## src/rtl/loader_pkg.sv

```systemverilog
// Shared types and constants for the program loader.
// LOADER_CHECKSUM_EN adds a trailing checksum state to the load sequence.
package loader_pkg;

  localparam int unsigned HEADER_BYTES = 4;

`ifdef LOADER_CHECKSUM_EN
  typedef enum logic [1:0] {
    StLen,
    StData,
    StCsum,
    StDone
  } state_e;
`else
  typedef enum logic [1:0] {
    StLen,
    StData,
    StDone
  } state_e;
`endif

endpackage

```

## src/rtl/program_loader_if.sv

```systemverilog
// Byte-stream receive handshake plus the memory DMA write port of the loader.
interface program_loader_if;

  logic        rx_valid;
  logic [7:0]  rx_data;
  logic        rx_ready;
  logic        dma_enable;
  logic [31:0] dma_address;
  logic [31:0] dma_data;

  // Host side: supplies bytes, observes the DMA port.
  modport master (
    output rx_valid,
    output rx_data,
    input  rx_ready,
    input  dma_enable,
    input  dma_address,
    input  dma_data
  );

  // Loader side.
  modport slave (
    input  rx_valid,
    input  rx_data,
    output rx_ready,
    output dma_enable,
    output dma_address,
    output dma_data
  );

endinterface

```

## src/rtl/word_assembler.sv

```systemverilog
// Little-endian byte-to-word shifter; word_done_o pulses with the 4th byte and
// word_o presents the completed word in that same cycle.
module word_assembler
  import loader_pkg::*;
(
  input  logic        clock,
  input  logic        reset,
  input  logic        clear_i,
  input  logic        byte_valid_i,
  input  logic [7:0]  byte_i,
  output logic        word_done_o,
  output logic [31:0] word_o
);

  logic [1:0]  cnt_q, cnt_d;
  logic [31:0] shift_q, shift_d;

  always_comb begin
    // Shift right so the first byte ends up in bits 7:0.
    word_o      = {byte_i, shift_q[31:8]};
    word_done_o = byte_valid_i && (cnt_q == 2'(HEADER_BYTES - 1));
    cnt_d       = cnt_q;
    shift_d     = shift_q;
    if (clear_i) begin
      cnt_d   = 2'd0;
      shift_d = 32'd0;
    end else if (byte_valid_i) begin
      cnt_d   = cnt_q + 2'd1;
      shift_d = word_o;
    end
  end

  always_ff @(posedge clock or posedge reset) begin
    if (reset) begin
      cnt_q   <= 2'd0;
      shift_q <= 32'd0;
    end else begin
      cnt_q   <= cnt_d;
      shift_q <= shift_d;
    end
  end

endmodule

```

## src/rtl/program_loader.sv

```systemverilog
// Streams a length-prefixed program from a byte link into memory via DMA writes.
// Optional LOADER_CHECKSUM_EN: one trailing XOR checksum byte is verified.
module program_loader
  import loader_pkg::*;
#(
  parameter int unsigned WORD_NUM = 2048
) (
  input  logic             clock,
  input  logic             reset,
  program_loader_if.slave  bus,
  input  logic             reload,
  output logic             cpu_start,
  output logic             load_error
);

`ifdef LOADER_CHECKSUM_EN
  localparam state_e StAfterData = StCsum;
`else
  localparam state_e StAfterData = StDone;
`endif

  state_e      state_q, state_d;
  logic [31:0] count_q, count_d;
  logic [31:0] idx_q, idx_d;
  logic [31:0] addr_q, addr_d;
  logic [31:0] data_q, data_d;
  logic        dma_en_q, dma_en_d;
  logic        err_q, err_d;
`ifdef LOADER_CHECKSUM_EN
  logic [7:0]  csum_q, csum_d;
`endif

  logic        accept;
  logic        asm_valid;
  logic        asm_done;
  logic [31:0] asm_word;

  assign bus.rx_ready    = (state_q != StDone) && !reload;
  assign accept          = bus.rx_valid && bus.rx_ready;
  assign asm_valid       = accept && ((state_q == StLen) || (state_q == StData));
  assign bus.dma_enable  = dma_en_q;
  assign bus.dma_address = addr_q;
  assign bus.dma_data    = data_q;
  assign cpu_start       = (state_q == StDone);
  assign load_error      = err_q;

  word_assembler u_asm (
    .clock        (clock),
    .reset        (reset),
    .clear_i      (reload),
    .byte_valid_i (asm_valid),
    .byte_i       (bus.rx_data),
    .word_done_o  (asm_done),
    .word_o       (asm_word)
  );

  always_comb begin
    state_d  = state_q;
    count_d  = count_q;
    idx_d    = idx_q;
    addr_d   = addr_q;
    data_d   = data_q;
    dma_en_d = 1'b0;
    err_d    = err_q;
`ifdef LOADER_CHECKSUM_EN
    csum_d   = csum_q;
`endif
    if (reload) begin
      state_d = StLen;
      count_d = 32'd0;
      idx_d   = 32'd0;
      err_d   = 1'b0;
`ifdef LOADER_CHECKSUM_EN
      csum_d  = 8'd0;
`endif
    end else begin
      case (state_q)
        StLen: begin
          if (asm_done) begin
            count_d = asm_word;
            idx_d   = 32'd0;
            state_d = (asm_word != 32'd0) ? StData : StAfterData;
          end
        end
        StData: begin
`ifdef LOADER_CHECKSUM_EN
          if (accept) csum_d = csum_q ^ bus.rx_data;
`endif
          if (asm_done) begin
            // Out-of-range words are still consumed but never written.
            if (idx_q < WORD_NUM) begin
              dma_en_d = 1'b1;
              addr_d   = idx_q;
              data_d   = asm_word;
            end else begin
              err_d = 1'b1;
            end
            idx_d = idx_q + 32'd1;
            if ((idx_q + 32'd1) == count_q) state_d = StAfterData;
          end
        end
`ifdef LOADER_CHECKSUM_EN
        StCsum: begin
          if (accept) begin
            if (bus.rx_data != csum_q) err_d = 1'b1;
            state_d = StDone;
          end
        end
`endif
        default: ;
      endcase
    end
  end

  always_ff @(posedge clock or posedge reset) begin
    if (reset) begin
      state_q  <= StLen;
      count_q  <= 32'd0;
      idx_q    <= 32'd0;
      addr_q   <= 32'd0;
      data_q   <= 32'd0;
      dma_en_q <= 1'b0;
      err_q    <= 1'b0;
`ifdef LOADER_CHECKSUM_EN
      csum_q   <= 8'd0;
`endif
    end else begin
      state_q  <= state_d;
      count_q  <= count_d;
      idx_q    <= idx_d;
      addr_q   <= addr_d;
      data_q   <= data_d;
      dma_en_q <= dma_en_d;
      err_q    <= err_d;
`ifdef LOADER_CHECKSUM_EN
      csum_q   <= csum_d;
`endif
    end
  end

endmodule

```

## src/flat_wrapper.sv

```systemverilog
// flat-port wrapper written by rule: the top's interface ports become plain ports
module program_loader_flat import loader_pkg::*;
#(
  parameter int unsigned WORD_NUM = 2048
)
  (clock, reset, reload, cpu_start, load_error, bus_rx_valid, bus_rx_data, bus_rx_ready, bus_dma_enable, bus_dma_address, bus_dma_data);
  program_loader_if bus_i ();
  input  logic clock;
  input  logic reset;
  input  logic reload;
  output logic cpu_start;
  output logic load_error;
  input wire logic [$bits(bus_i.rx_valid)-1:0] bus_rx_valid;
  input wire logic [$bits(bus_i.rx_data)-1:0] bus_rx_data;
  output wire logic [$bits(bus_i.rx_ready)-1:0] bus_rx_ready;
  output wire logic [$bits(bus_i.dma_enable)-1:0] bus_dma_enable;
  output wire logic [$bits(bus_i.dma_address)-1:0] bus_dma_address;
  output wire logic [$bits(bus_i.dma_data)-1:0] bus_dma_data;
  assign bus_i.rx_valid = bus_rx_valid;
  assign bus_i.rx_data = bus_rx_data;
  assign bus_rx_ready = bus_i.rx_ready;
  assign bus_dma_enable = bus_i.dma_enable;
  assign bus_dma_address = bus_i.dma_address;
  assign bus_dma_data = bus_i.dma_data;
  program_loader #(.WORD_NUM(WORD_NUM)) u_core (.clock(clock), .reset(reset), .bus(bus_i), .reload(reload), .cpu_start(cpu_start), .load_error(load_error));
endmodule
```

## config.mk

```make
export PLATFORM = asap7
export DESIGN_NAME = program_loader_flat
export DESIGN_NICKNAME = d
export VERILOG_FILES = /design/src/rtl/loader_pkg.sv /design/src/rtl/program_loader_if.sv /design/src/rtl/word_assembler.sv /design/src/rtl/program_loader.sv /design/src/flat_wrapper.sv
export SDC_FILE = /design/constraint.sdc
export NUM_CORES = 1
export LEC_CHECK = 0
export BUFFER_PORTS_ARGS = -buffer_cell BUFx4_ASAP7_75t_R
export CAP_MARGIN = 30
export CORE_MARGIN = 1
export CORE_UTILIZATION = 35
export CORNER = BC
export CTS_BUF_LIST = BUFx4_ASAP7_75t_R
export DETAILED_ROUTE_END_ITERATION = 7
export PLACE_DENSITY_LB_ADDON = 0.25
export SLEW_MARGIN = 5
export SYNTH_ARGS = -nofsm -noshare
export SYNTH_HDL_FRONTEND = slang
export SYNTH_SLANG_ARGS = --single-unit
```

## constraint.sdc

```tcl
# times in ps, capacitances in fF
create_clock -name clock -period 380 [get_ports clock]
set_clock_uncertainty 20 [all_clocks]
set_input_delay 38 -clock clock [delete_from_list [all_inputs] [get_ports clock]]
set_output_delay 38 -clock clock [all_outputs]
set_load 1 [all_outputs]
```

==> results of run 1 <==
-- cells in the final DEF (no fill, tap or decap), types with 2 or more instances in the layout --
cell type    instances
INVx1              118
AND4x1              12
INVx2                4
AO21x1              37
TIEHIx1            158
OR2x2               13
AND3x1              17
BUFx4               97
BUFx2               22
NOR3x1               3
XNOR2x2             38
OR3x1               23
AND5x1               6
AND2x2               7
BUFx6f               5
INVx4                2
OA211x2             62
OR5x1                3
INVx3                4
DFFASRHQNx1        158
XOR2x2               3
NAND2x1            104
NOR2x1              31
OA21x2              61
OR4x1               19
OAI22x1              8
OAI21x1             19
BUFx3               25
OR3x2                2
AO32x1              10
INVx5                4
-- per-layer routing --
layer	global-route usage [%]	wire length (um)
M5	1.14	28
M7	0	0
M4	2.14	184
M6	0	0
M2	17.8	1060
M3	14.5	1260
-- path summary, 6_finish.rpt --
| check | startpoint | to |
|---|---|---|
| setup reg to reg | u_core.idx_q[10]$_DFFE_PP0P_ | u_core.state_q[1]$_DFFE_PP0P_ |
| hold reg to reg | u_core.bus.dma_address[21]$_DFFE_PP0P_ | u_core.bus.dma_address[21]$_DFFE_PP0P_ |
| max in group asynchronous | reset | u_core.count_q[19]$_DFFE_PP0P_ |
| setup / recovery | u_core.idx_q[10]$_DFFE_PP0P_ | u_core.state_q[1]$_DFFE_PP0P_ |
| hold / removal | reload | u_core.state_q[0]$_DFFE_PP0P_ |
| min in group asynchronous | reset | u_core.bus.dma_data[7]$_DFFE_PP0P_ |
-- registers in the layout, indices dropped and copies added (netlist names) --
| register | cells |
|---|---|
| u_core.bus.dma_data | 32 |
| u_core.bus.dma_address | 32 |
| u_core.idx_q | 32 |
| u_core.count_q | 32 |
| u_core.load_error | 1 |
| u_core.state_q | 2 |
| u_core.bus.dma_enable | 1 |
| u_core.u_asm.shift_q | 24 |
| u_core.u_asm.cnt_q | 2 |
-- where the power goes --
| part | total (mW) | internal, mW | switching (mW) |
|---|---|---|---|
| registers | 0.453 | 0.427 | 0.0258 |
| clock network | 0.379 | 0.134 | 0.245 |
| logic | 0.190 | 0.0953 | 0.0942 |
-- kinds of logic after synthesis --
group,count (synthesis)
XOR/XNOR,41
flip-flops,158
other,1
AND/OR/NAND/NOR,243
AO/OA/AOI/OAI,202
buffers and inverters,179
-- stage by stage --
| step | power, mW | utilization [%] |
|---|---|---|
| 6_report | 1.02 | 42.1 |
| 5_1_grt | 1.06 | 42.1 |
| 4_1_cts | 1.03 | 42.1 |
| 3_5_place_dp | 0.650 | 40.7 |
| 3_3_place_gp | 0.649 | 40.6 |
| 2_1_floorplan | 0.605 | - |
-- worst reg2reg max path: stages (launching register included) --
cell and delay, ps:
DFFASRHQNx1 57, OR4x1 35, OR3x2 38, OR3x1 49, XNOR2x2 26, AND5x1 30
AND5x1 32, AND5x2 32, AO22x2 16
-- layout make-up --
class / instances / area share [%]
Clock inverter: 14 / 0.947
Timing Repair Buffer: 132 / 9.01
Sequential cell: 158 / 41.8
Tap cell: 136 / 2.77
Tie cell: 158 / 4.83
Inverter: 119 / 3.66
Clock buffer: 18 / 1.28
Multi-Input combinational cell: 486 / 35.7
==> metrics, run 1 <==
cell family with most CP delay simple AND/OR/NAND/NOR gates; simple-gate portion of the synthesized area between 10% and 20%; HPWL Detailed ~1800 um; Row Count approximately 70; Routed WL 2530 um; Longest Clk Path Bufs 2; top post-synthesis cells by area DFFASRHQNx1 (49%), NAND2x1 (7.5%), OA211x2 (6.0%); Hold Vio Cnt, Final 0; CP max stage cell DFFASRHQNx1; # nets final 1084; count leader, synth DFFASRHQNx1; worst rel slew slack between 50% and 60%; Leakage 78.8 nW; Final period util 91.9%; DRT Pass-1 Iters 4; grt total ovfl 0; max-cap violation count 0; area leader, netlist DFFASRHQNx1; PortBufs 79; placed cell count 1167; Post-synth top flop DFFASRHQNx1; power per cell area 7140 nW/um^2; largest family of logic cells by synthesized area simple AND/OR/NAND/NOR gates; CP required 404 ps; Die W 20.6 um; total number of vias 8275; sequential share of the synthesized area just under 50%; Compound-Gate Fraction of Synth Area 18.2%; Pins Over Slew Limit 0; CTS Sinks around 160; clock root cell BUFx4; Initial Util 35.6%; worst min-delay path category input pin to register; reg2reg path depth 8; ANT nets after route 0; GRT Overall Usage 7.28%; post-CTS sizing 0; Die H 20.6 um; largest net degree at the start of global routing 55; Buffers & Inverters on Critical Path 0; via/cell ratio 6.78; Unique masters post-synth 34; Finished Cell Area 143 sq um; ratio of cells with drive above 1 in the final layout 32.7%; # diodes 0; routability cong. 0.554; CP dominant cell by count AND5x1; final worst slack between 30 and 40 ps; Hold Path Stages 4; Startpoint Class register; io pins 80; fin cells 1221; outcome finished clean; Multi-input gate area 51.1 sq um; clk slew on worst S/H paths around 20 ps; # fillers 1719; setup_tns 0 ps; synthesized area 121 sq um; synth warn 1; adder-cell share of the synthesized area 0%; worst slack, placed 37.9 ps; RSZ-0062 raised after global routing no; Syn Area/Cell 0.147 sq um; area grow syn2layout 18.3%; DRT iter0 DRCs 256; post-CTS setup buffer count 0; xor and xnor fraction of the mapped netlist area 5.43%; Synth top area share 49.5%; CTS Hold Bufs 22; Area after DPL 138 sq um; first-pass GRT wire length 3980 um; Worst Max-Slew Pin Slew 133 ps; core area 340 sq um; DRC violations left 0; minimum clock period 349 ps; Async S/R FF share, synth 100%; H-tree depth 4; Inserted Clock Buffers 17; drt wl/cell 2.07 um; Critical Path Fanout Max 11; Worst-Skew Late Latency 58 ps; post-synthesis register bit count 158; crit end category register; top cells by count, synth DFFASRHQNx1 (158), INVx1 (119), NAND2x1 (104), OA211x2 (62), OA21x2 (61); Max stage delay on crit path 57 ps; endpoints failing setup 0; peak supply drop 0.00254 V; Cells after Synth between 800 and 900; CP Class register to register; vias in the first global route around 7500; crit path DAT 374 ps; fmax 2860 MHz; sequence of cells on the critical path OR4x1 > OR3x2 > OR3x1 > XNOR2x2 > AND5x1 > AND5x1 > AND5x2 > AO22x2; CTS tree done; reg2reg setup slack approximately 31 ps; register area 59.9 sq um; area of the die 424 sq um; Critical Path Stages 8; worst hold slack 5.32 ps
(Power assumes the default switching activity.)
==> run 2: changes to the inputs <==
- ABC_AREA: default -> 1
==> metrics, run 2 <==
clock root cell BUFx4; PortBufs 79; clk slew on worst S/H paths 22 ps; register area roughly 60 sq um; area leader, netlist DFFASRHQNx1; # diodes 0; sequential share of the synthesized area 45.5%; RSZ-0062 raised after global routing no; via/cell ratio 6.57; adder-cell share of the synthesized area 0%; Unique masters post-synth 31; ANT nets after route 0; synth warn 1; outcome finished clean; minimum clock period 342 ps; area grow syn2layout 17.2%; Worst-Skew Late Latency 58 ps; setup_tns 0 ps; worst min-delay path category input pin to register; crit end category register; CTS tree done; max-cap violation count 0; peak supply drop 0.00249 V; synthesized area 132 sq um; final worst slack around 38 ps; xor and xnor fraction of the mapped netlist area 5.39%; top cells by count, synth INVx1 (184), DFFASRHQNx1 (158), NOR2x1 (129), AO21x1 (102), NAND2x1 (85); worst slack, placed 45.3 ps; DRT iter0 DRCs 180; power per cell area around 6200 nW/um^2; worst rel slew slack 55.7%; vias in the first global route about 8400; Worst Max-Slew Pin Slew 142 ps; Critical Path Fanout Max 10; CP startpoint u_core.idx_q[4]$_DFFE_PP0P_; ratio of cells with drive above 1 in the final layout about a fifth; grt total ovfl 0; core area 371 sq um; Cells after Synth 977; Longest Clk Path Bufs 2; commonest non-fill, non-tap cell in the layout INVx1; Compound-Gate Fraction of Synth Area 14.1%; reg2reg path depth 14; CP Class register to register; drt wl/cell 2.06 um; CTS Hold Bufs 22; count leader, synth INVx1; Synth top area share a little under half; DRC violations left 0; post-CTS setup buffer count 0; Row Count 71; Post-synth top flop DFFASRHQNx1; Initial Util 35.5%; top post-synthesis cells by area DFFASRHQNx1 (46%), NOR2x1 (8.6%), AO21x1 (6.8%); Routed WL 2850 um; CP required 402 ps; reg2reg setup slack 38 ps; most frequent cells in the layout INVx1 (183), DFFASRHQNx1 (158), TIEHIx1 (158); Syn Area/Cell 0.135 sq um; Inserted Clock Buffers 17; DRT Pass-1 Iters 3; Startpoint Class register; Pins Over Slew Limit 0; post-CTS sizing 0; H-tree depth 4; # fillers 1882; routability cong. between 0.5 and 0.6; total number of vias 9093; worst hold slack around 3.4 ps; endpoints failing setup 0; post-synthesis register bit count 158; reg2reg end u_core.state_q[1]$_DFFE_PP0P_; Multi-input gate area 59.8 sq um; final total power 0.959 mW; largest net degree at the start of global routing 59; first-pass GRT wire length around 4500 um; Final period util between 90% and 100%; CP endpoint u_core.state_q[1]$_DFFE_PP0P_; # nets final 1241; Async S/R FF share, synth 100%; GRT Overall Usage 7.65%; HPWL Detailed around 2100 um; reg-to-reg startpoint u_core.idx_q[4]$_DFFE_PP0P_; crit path DAT 364 ps; fmax 2920 MHz; simple-gate portion of the synthesized area 26.0%; Die H 21.4 um; CTS Sinks 158; Leakage 77.3 nW; io pins 80; Hold Vio Cnt, Final 0; area of the die 457 sq um; Die W 21.4 um; largest family of logic cells by synthesized area simple AND/OR/NAND/NOR gates
run 2: critical path: stages (launching register included):
cell and delay [ps]:
DFFASRHQNx1 62, NOR2x1 20, NAND2x1 34, NOR2x2 33
NAND2x2 26, OAI21x1 13, NAND2x2 15, XOR2x2 23
NAND2x1 9, NOR2x1 10, NAND2x1 10, NOR2x1 9
AOI21x1 14, OAI21x1 12, NAND2x2 11
run 2: metrics by stage:
step                util (%)  area, sq um  std cells
floorplan                  -          138       1134
detailed placement      40.2          149       1327
finish                  41.6          154       1384
global placement        40.1          149       1326
CTS                     41.5          154       1381
global route            41.6          154       1384
run 2: layer usage:
layer | GRT usage (%) | wire length, um
M2 | 18.3 | 1160
M3 | 15.7 | 1430
M4 | 1.98 | 215
M5 | 1.23 | 41
M6 | 0 | 0
M7 | 0 | 0
run 2: worst min path at each step:
stage | from | cells after the start | end
CTS | bus_rx_data[6] | 4 | u_core.count_q[30]$_DFFE_PP0P_
global route | bus_rx_valid | 4 | u_core.u_asm.cnt_q[1]$_DFFE_PP0P_
global placement | u_core.bus.dma_address[24]$_DFFE_PP0P_ | 2 | u_core.bus.dma_address[24]$_DFFE_PP0P_
floorplan | u_core.idx_q[29]$_DFFE_PP0P_ | 1 | u_core.idx_q[29]$_DFFE_PP0P_
finish | bus_rx_valid | 4 | u_core.u_asm.cnt_q[1]$_DFFE_PP0P_
detailed placement | u_core.bus.dma_address[23]$_DFFE_PP0P_ | 2 | u_core.bus.dma_address[23]$_DFFE_PP0P_
run 2: cells by family (layout without fill, tap and decap cells):
family,count (synthesis),in the layout
AO/OA/AOI/OAI,181,181
buffers and inverters,233,341
flip-flops,158,158
XOR/XNOR,44,44
AND/OR/NAND/NOR,360,360
other,1,158
run 2: final cells by class:
cell class                      count  share of cell area (%)
Sequential cell                   158                    38.9
Multi-Input combinational cell    585                    38.8
Timing Repair Buffer              123                    7.72
Inverter                          186                    5.32
Tie cell                          158                    4.48
Tap cell                          142                    2.69
Clock buffer                       20                    1.32
Clock inverter                     12                   0.832
run 2: power by group:
part / switching [mW] / internal (mW) / total [mW]
clock: 0.246 / 0.146 / 0.392
combinational: 0.108 / 0.0660 / 0.174
sequential: 0.0131 / 0.379 / 0.392
total: 0.367 / 0.592 / 0.959
